## src/rtl/ser2par.sv

```systemverilog
// Bit-serial to W-bit word converter: collects W qualified bits, then presents
// the finished word on par_dout together with a one-cycle par_dout_valid strobe.
module ser2par #(
  parameter int W         = 8,
  parameter bit MSB_FIRST = 1'b1
) (
  input  logic         clk,
  input  logic         rstn,
  input  logic         ser_din,
  input  logic         ser_din_valid,
  output logic [W-1:0] par_dout,
  output logic         par_dout_valid
);

  localparam int            CW   = $clog2(W);
  localparam logic [CW-1:0] LAST = CW'(W - 1);

  if (W < 2) begin : g_bad_w
    $error("ser2par: W must be >= 2");
  end

  logic [W-1:0]  shreg;
  logic [W-1:0]  shreg_nxt;
  logic [CW-1:0] cnt;
  logic          last_bit;

  // The completed word is taken from the next-state value so that it
  // already contains the bit accepted on the completing edge.
  if (MSB_FIRST) begin : g_msb
    assign shreg_nxt = {shreg[W-2:0], ser_din};
  end else begin : g_lsb
    assign shreg_nxt = {ser_din, shreg[W-1:1]};
  end

  assign last_bit = ser_din_valid && (cnt == LAST);

  always_ff @(posedge clk or posedge rstn) begin
    if (rstn) begin
      shreg          <= '0;
      cnt            <= '0;
      par_dout       <= '0;
      par_dout_valid <= 1'b0;
    end else begin
      par_dout_valid <= last_bit;
      if (ser_din_valid) begin
        shreg <= shreg_nxt;
        cnt   <= last_bit ? '0 : cnt + CW'(1);
      end
      if (last_bit) par_dout <= shreg_nxt;
    end
  end

endmodule

```

## config.mk

```make
export PLATFORM = ihp-sg13g2
export DESIGN_NAME = ser2par
export DESIGN_NICKNAME = d
export VERILOG_FILES = /design/src/rtl/ser2par.sv
export SDC_FILE = /design/constraint.sdc
export NUM_CORES = 1
export LEC_CHECK = 0
export BUFFER_PORTS_ARGS = -buffer_cell sg13g2_buf_2
export CAP_MARGIN = 20
export CORE_MARGIN = 20
export CORE_UTILIZATION = 30
export DETAILED_ROUTE_END_ITERATION = 8
export PLACE_DENSITY = 0.53
export SYNTH_ARGS = -nofsm -noshare
export SYNTH_HDL_FRONTEND = slang
export SYNTH_SLANG_ARGS = --single-unit
```

## constraint.sdc

```tcl
create_clock -name clk -period 0.8 [get_ports clk]
set_input_delay 0.16 -clock clk [delete_from_list [all_inputs] [get_ports clk]]
set_output_delay 0.16 -clock clk [all_outputs]
set_load 0.005 [all_outputs]
```

## ihp-sg13g2_excerpts/config.mk

```make
# Excerpt of ihp-sg13g2/config.mk
# A value set with ?= is a default, which the design's own settings replace.
export DONT_USE_CELLS += \
sg13g2_lgcp_1 \
sg13g2_sighold \
sg13g2_slgcp_1 \
sg13g2_dfrbp_2
export CORE_MARGIN ?= 17.5
export PLACE_DENSITY ?= 0.65
export MIN_ROUTING_LAYER    ?= Metal2
export MAX_ROUTING_LAYER    ?= Metal5
```

## ihp-sg13g2_excerpts/tech.lef

```lef
# Excerpt of ihp-sg13g2/lef/sg13g2_tech.lef
LAYER Metal2
  TYPE ROUTING ;
  DIRECTION VERTICAL ;
  PITCH 0.48 ;
  WIDTH 0.20 ;
END Metal2
LAYER Metal3
  TYPE ROUTING ;
  DIRECTION HORIZONTAL ;
  PITCH 0.42 ;
  WIDTH 0.20 ;
END Metal3
LAYER Metal4
  TYPE ROUTING ;
  DIRECTION VERTICAL ;
  PITCH 0.48 ;
  WIDTH 0.20 ;
END Metal4
LAYER Metal5
  TYPE ROUTING ;
  DIRECTION HORIZONTAL ;
  PITCH 0.42 ;
  WIDTH 0.20 ;
END Metal5
# Excerpt of ihp-sg13g2/lef/sg13g2_stdcell.lef
SITE CoreSite
  CLASS CORE ;
  SIZE 0.48 BY 3.78 ;
END CoreSite
```

## ihp-sg13g2_excerpts/setRC.tcl

```tcl
# Excerpt of ihp-sg13g2/setRC.tcl
# kohm/um and pF/um, for estimates until the routed wires are extracted.
set_layer_rc -layer Metal2 -resistance 2.53519E-03 -capacitance 1.69121E-04
set_layer_rc -layer Metal3 -resistance 1.54329E-03 -capacitance 1.82832E-04
set_layer_rc -layer Metal4 -resistance 6.31424E-04 -capacitance 1.66454E-04
set_layer_rc -layer Metal5 -resistance 6.84051E-04 -capacitance 8.57431E-05
set_wire_rc -signal -resistance 2.07259E-03 -capacitance 1.73072E-04
set_wire_rc -clock -resistance 2.48603E-03 -capacitance 1.44812E-04
```

## ihp-sg13g2_excerpts/cells.lib

```liberty
/* Parts of the Liberty data used for synthesis and timing (excerpt, values as in the source).
   Cells: for some kinds of gate, the type with the most instances after synthesis. It also covers
   part of the worst setup path after synthesis. Some of that path's arcs have their delay table,
   with only the index points near the path's slews and loads. Of an arc's conditions, only those
   that set its delay on the path are kept. Further tables are examples, with their first few index
   points only. Other cells, attributes and tables are omitted. */
/* ihp-sg13g2/lib/sg13g2_stdcell_typ_1p20V_25C.lib */
library (sg13g2_stdcell_typ_1p20V_25C) {
  delay_model : table_lookup;
  capacitive_load_unit (1,pf);
  leakage_power_unit : "1pW";
  time_unit : "1ns";
  voltage_unit : "1V";
  input_threshold_pct_fall : 50;
  input_threshold_pct_rise : 50;
  nom_temperature : 25;
  nom_voltage : 1.2;
  output_threshold_pct_fall : 50;
  output_threshold_pct_rise : 50;
  slew_lower_threshold_pct_fall : 20;
  slew_lower_threshold_pct_rise : 20;
  slew_upper_threshold_pct_fall : 80;
  slew_upper_threshold_pct_rise : 80;
  operating_conditions (sg13g2_stdcell_typ_1p20V_25C) {
    process : 1;
    temperature : 25;
    voltage : 1.2;
  }
  lu_table_template (TIMING_DELAY_7x7ds1) {
    variable_1 : input_net_transition;
    variable_2 : total_output_net_capacitance;
  }
  power_lut_template (passive_POWER_7x1ds1) {
    variable_1 : input_transition_time;
  }
  cell (sg13g2_buf_4) {
    area : 14.5152;
    pin (X) {
      direction : "output";
      function : "A";
      max_capacitance : 1.2;
      timing () {
        related_pin : "A";
        timing_sense : positive_unate;
        timing_type : combinational;
        cell_fall (TIMING_DELAY_7x7ds1) {
          index_1 ("0.0186, 0.0966");
          index_2 ("0.001, 0.0936, 0.156");
          values ( \
            "0.0624446, 0.126646, 0.162059", \
            "0.0998451, 0.165055, 0.200625" \
          );
        }
      }
    }
    pin (A) {
      direction : "input";
      capacitance : 0.00370215;
    }
  }
  cell (sg13g2_dfrbpq_1) {
    area : 48.9888;
    cell_leakage_power : 510.516;
    pin (Q) {
      direction : "output";
      function : "IQ";
      max_capacitance : 0.3;
      timing () {
        related_pin : "CLK";
        timing_sense : non_unate;
        timing_type : rising_edge;
        cell_rise (TIMING_DELAY_7x7ds1) {
          index_1 ("0.0186, 0.0966");
          index_2 ("0.001, 0.0234");
          values ( \
            "0.156312, 0.221556", \
            "0.193883, 0.259702" \
          );
        }
      }
    }
    pin (CLK) {
      direction : "input";
      capacitance : 0.00276968;
      internal_power () {
        rise_power (passive_POWER_7x1ds1) {
          index_1 ("0.0186, 0.0966");
          values ( \
            "0.0110468, 0.0106605" \
          );
        }
      }
    }
    pin (D) {
      direction : "input";
      capacitance : 0.00141962;
    }
    pin (RESET_B) {
      direction : "input";
      capacitance : 0.00508666;
    }
    ff (IQ,IQN) {
      clear : "RESET_B'";
      clocked_on : "CLK";
      next_state : "D";
    }
  }
  cell (sg13g2_mux2_1) {
    area : 18.144;
    cell_leakage_power : 246.339;
    pin (X) {
      direction : "output";
      function : "(!S*A0)+(S*A1)";
      max_capacitance : 0.3;
      timing () {
        related_pin : "S";
        timing_sense : negative_unate;
        timing_type : combinational;
        when : "(A0 * !A1)";
        cell_rise (TIMING_DELAY_7x7ds1) {
          index_1 ("0.0186, 0.0966, 0.174");
          index_2 ("0.001, 0.0234, 0.039");
          values ( \
            "0.115562, 0.184804, 0.228487", \
            "0.148863, 0.218209, 0.261906", \
            "0.169573, 0.238893, 0.282511" \
          );
        }
      }
    }
    pin (A0) {
      direction : "input";
      capacitance : 0.00278055;
    }
    pin (A1) {
      direction : "input";
      capacitance : 0.00288461;
    }
    pin (S) {
      direction : "input";
      capacitance : 0.00505031;
    }
  }
  cell (sg13g2_nand4_1) {
    area : 10.8864;
    pin (Y) {
      direction : "output";
      function : "!(A*B*C*D)";
      max_capacitance : 0.3;
      timing () {
        related_pin : "B";
        timing_sense : negative_unate;
        timing_type : combinational;
        cell_fall (TIMING_DELAY_7x7ds1) {
          index_1 ("0.0186, 0.0966");
          index_2 ("0.001, 0.0234");
          values ( \
            "0.0712232, 0.249198", \
            "0.0971045, 0.281225" \
          );
        }
      }
    }
    pin (A) {
      direction : "input";
      capacitance : 0.00287103;
    }
    pin (B) {
      direction : "input";
      capacitance : 0.00301034;
    }
    pin (C) {
      direction : "input";
      capacitance : 0.00302907;
    }
    pin (D) {
      direction : "input";
      capacitance : 0.00299934;
    }
  }
  cell (sg13g2_xnor2_1) {
    area : 14.5152;
    cell_leakage_power : 194.767;
    pin (Y) {
      direction : "output";
      function : "!(A^B)";
      max_capacitance : 0.3;
    }
    pin (A) {
      direction : "input";
      capacitance : 0.00562179;
    }
    pin (B) {
      direction : "input";
      capacitance : 0.00508831;
    }
  }
}
```

# Word-level counts from Yosys, hierarchy flattened
# Cells that the tools add are included.
# classes
mux	1
addsub	1
n_eq_ne	1
reduce_logical	1
# op_table
operator	count
$add A3 B1 Y3 const B	1
$eq A3 B3 Y1 const B	1
$mux W3	1
$logic_and A1 B1 Y1	1
# word_totals
in_bits	4
output_inout_bits	9
regBits	19
word_cells	8

# Logic depth before layout (Yosys ltp)
# logic_depth
ltp_word	3
ltp_mapped	3

# Worst setup path after synthesis
# Ideal clock, no wire load.
# synth_timing
kind	register to register
from	register cnt[0]
to	register par_dout[0]
setup_slack_ns	0.135
synth_period_minus_slack_ns	0.665
arrival_time_ns	0.547
path_buffers	1
setup_time_ns	0.118
stages_incl_launch_ff	4
path_cell_list	dfrbpq_1 nand4_1 buf_4 mux2_1
# synth_via
elab_chain_len	2
# synth_lines
element	line	source
start, declared	24	logic [CW-1:0] cnt;
start signal, assigned	47	cnt <= last_bit ? '0 : cnt + CW'(1);
$eq A3 B3 Y1	35	assign last_bit = ser_din_valid && (cnt == LAST);
$logic_and A1 B1 Y1	35	
end signal, assigned	49	if (last_bit) par_dout <= shreg_nxt;
end, declared	11	output logic [W-1:0] par_dout,
# Every way passes these cells.
# A chain may end at the register's enable or synchronous reset.

# Worst setup path in the final report
# layout_timing
from	register cnt[2]
to	register par_dout[3]
# Same word-level chain as after synthesis.

# Cells and area after synthesis, for the excerpt's cell types
# synth_cells_by_type
cell	count	area_um2
dfrbpq_1	19	930.8
mux2_1	15	272.2
xnor2_1	2	29.0
buf_4	1	14.5
nand4_1	1	10.9
types not in the excerpt (5)	6	50.8
total	44	1308.2

# Cell delays on the worst setup path before layout
# Ideal clock, no wire load.
# synth_path_start
kind	register to register
launch_clock_arrival_ns	0.0000
# synth_path_arcs
cell	arc	edge_in_out	in_slew_ns	fanout	load_cap_pF	cell_delay_ns
dfrbpq_1	CLK to Q	rise to rise	0.0000	4	0.0145	0.1867
nand4_1	B to Y	rise to fall	0.0691	1	0.0036	0.1086
buf_4	A to X	fall to fall	0.0822	9	0.0428	0.1223
mux2_1	S to X	fall to rise	0.0483	1	0.0014	0.1295
# synth_path_end
arrival_time_ns	0.5472
required_time_ns	0.6821
setup_slack_ns	0.1349

==> metrics.md <==
| Metric | Value |
|---|---|
| Initial antenna violation count | `0` |
| Max_cap viols | `0` |
| CTS tree | `built` |
| Complex-gate fraction of the synthesized area | `0%` |
| P_leak | `161 nW` |
| Reg2reg end | `par_dout[3]$_DFFE_PP0P_` |
| # port buffers | `12` |
| Worst setup path end | `par_dout[3]$_DFFE_PP0P_` |
| Flop and latch count out of synthesis | `19` |
| Fraction of layout cells with a size suffix above 1 | `between 30% and 40%` |
| CTS buffer count | `5` |
| Max-fanout violation count | `0` |
| # DRC | `0` |
| Final Cycle Share | `93.5%` |
| Area share of the largest cell type after synthesis | `71.2%` |
| WP data required | `slightly below 0.9 ns` |
| Fmax | `1.34 GHz` |
| GP Congestion | `about 0.49` |
| Leading area contributor after synthesis | `dfrbpq_1` |
| Vias | `383` |
| Vias in the first global route | `418` |
| Post-synthesis mux area share | `20.8%` |
| Power Density | `between 1500 and 2000 mW/mm^2` |
| Synth Cell Area | `between 0.001 and 0.0015 sq mm` |
| Clock skew | `a little under 0.006 ns` |
| Simple-gate area share of the yosys netlist | `under 10%` |
| Register area share after synthesis | `between 70% and 80%` |
| Fillers | `approximately 250` |
| Antenna Cells | `0` |
| CTS hold repair buffers | `0` |
| Max Slew Vio Count | `0` |
| Crit. End Element | `flop` |
| Relative max-transition margin | `about nine tenths` |
| Mapped Nets | `48` |
| Hold_sp | `ser_din_valid` |
| Critical R2R Launch | `cnt[2]$_DFFE_PP0P_` |
| Post-DP Area | `around 0.0015 sq mm` |
| IO Pins | `13` |
| Most frequent cells in the layout | `19 x buf_2, 17 x dfrbpq_1, 15 x mux2_1` |
| GRT Util Overall | `2.50%` |
| Sw Share | `17.3%` |
| Clock Sinks | `19` |
| Worst reg-to-reg path cell count | `3` |
| Chip width | `approximately 110 um` |
| Mean cell area of the mapped netlist | `29.7 sq um` |
| Initial core utilization | `roughly a third` |
| Pin count of the biggest net entering global routing | `9` |
| TritonRoute pass-1 iters | `3` |
| DRT iter0 DRCs | `11` |
| Post-Syn Instances | `44` |
| Routed wire length | `around 1700 um` |
| Final Setup Violations | `0` |
| Crit path arrival time | `between 0.8 and 0.9 ns` |
| Switching pwr | `about 470 uW` |
| Post-synthesis xor/xnor area fraction | `3.33%` |
| H-Tree Depth | `2` |
| Netlist cell types | `10` |
| Fin. Hold Viols | `0` |
| Max IR drop VDD | `7050 uV` |
| Share of total power in sequential cells | `around 70%` |
| Most common cell after layout, fill and taps aside | `buf_2` |
| Num tapcells | `0` |
| Hold Crit Class | `in2reg` |
| Core area | `0.00398 sq mm` |
| Logic gate share of total power | `17.8%` |
| Die Y | `approximately 110 um` |
| Measured slew at the worst slew-check pin | `~0.21 ns` |
| Design Area, Final | `between 0.0015 and 0.002 sq mm` |
| Main combinational cell family by area after synthesis | `multiplexers` |
| Pint | `~2.2 mW` |
| CP max FO | `4` |
| Clock network power share | `between 10% and 20%` |
| Slack of the worst reg-to-reg path | `between 0.05 and 0.06 ns` |
| FP Rows | `16` |
| First-pass GRT wire length | `between 2000 and 3000 um` |
| Reg clk slew, reported paths | `~0.06 ns` |
| CP Launch Type | `flop` |
| Setup TNS | `0 ns` |
| Fin crit period | `0.748 ns` |
| Area Growth Syn to Fin | `17.9%` |
| Crit path from | `cnt[2]$_DFFE_PP0P_` |
| Via density | `approximately 5.6` |
| Routed Antenna Nets | `0` |
| GRT overflow | `0` |
| Post-layout nets | `73` |
| Root Buffer | `buf_2` |
| Clock buffer depth | `2` |
| Die area | `0.0112 sq mm` |
| CP Class | `reg2reg` |
| Yosys warning total | `1` |
| Worst skew pair latency | `between 0.15 and 0.2 ns` |
| Detailed Place HPWL | `1280 um` |
| Top cells by area, synth | `dfrbpq_1 71%, mux2_1 21%, xnor2_1 2.2%, buf_4 1.1%, xor2_1 1.1%` |
| Outcome | `complete, no violations` |
| Wire length per cell | `approximately 25 um` |
## worst min path at each step
stage	cells after the start	slack, ns	end
after global routing	2	0.13	cnt[0]$_DFFE_PP0P_
final	2	0.14	cnt[0]$_DFFE_PP0P_
after detailed placement	1	0.28	cnt[2]$_DFFE_PP0P_
after CTS	2	0.13	cnt[0]$_DFFE_PP0P_
after floorplan	1	0.26	cnt[2]$_DFFE_PP0P_
after global placement	1	0.28	cnt[2]$_DFFE_PP0P_
## worst max-delay path: stages (launching register included)
cell and delay, ns:
dfrbpq_2 0.20, nand4_1 0.14, buf_2 0.15, mux2_1 0.14
## flip-flops by register name (all words and copies together), names as in the netlist
signal and count:
cnt 3, par_dout 8, par_dout_valid 1, shreg 7
## metrics by stage
stage / power [mW] / hold WS (ns) / utilization [%] / setup WS (ns) / instances
after global placement: 2.42 / 0.276 / 37.1 / 0.00995 / 61
final: 2.72 / 0.139 / 38.8 / 0.0521 / 68
after global routing: 2.86 / 0.132 / 38.8 / -0.00200 / 68
after CTS: 2.74 / 0.128 / 38.5 / 0.0216 / 67
after floorplan: 2.17 / 0.261 / - / 0.125 / 44
after detailed placement: 2.43 / 0.278 / 37.1 / -0.000649 / 61
## area by class of cell
type	count	area [sq um]	share of cell area, %
sequential	19	934	60.6
timing repair buffer	20	203	13.2
clock buffer	5	45.4	2.94
clock inverter	1	5.44	0.353
inverter	2	10.9	0.706
multi-input combinational	21	343	22.2
## cell usage after synthesis
| cell | number |
|---|---|
| dfrbpq_1 | 19 |
| nand2_1 | 1 |
| buf_4 | 1 |
| nand4_1 | 1 |
| inv_1 | 2 |
| xnor2_1 | 2 |
| buf_2 | 1 |
| mux2_1 | 15 |
| nand3_1 | 1 |
| xor2_1 | 1 |
## metal layers
layer	up-vias	GRT usage, %	routed length (um)
Metal1	213	-	-
Metal2	170	6.05	813
Metal3	0	4.18	868
Metal4	0	0	0
Metal5	-	0	0
## power groups by stage
stage / Combinational, mW / Clock (mW) / Sequential [mW]
floorplan: 0.269 / 0 / 1.91
global placement: 0.494 / 0 / 1.93
detailed placement: 0.497 / 0 / 1.93
CTS: 0.497 / 0.331 / 1.91
global route: 0.542 / 0.373 / 1.94
finish: 0.483 / 0.320 / 1.91
## kinds of logic (layout without fill, tap and decap cells)
| group | Yosys count | count (layout) |
|---|---|---|
| flip-flops | 19 | 19 |
| multiplexers | 15 | 15 |
| buffers and inverters | 4 | 28 |
| XOR/XNOR | 3 | 3 |
| AND/OR/NAND/NOR | 3 | 3 |
## what timing repair did
action                                  4_1_cts  5_1_grt
endpoints found under the hold margin         0        0
pin swaps                                     0        1
endpoints found under the setup margin        2        8
resized for setup                             2        2
setup buffers                                 0        1
(Power assumes the default switching activity.)
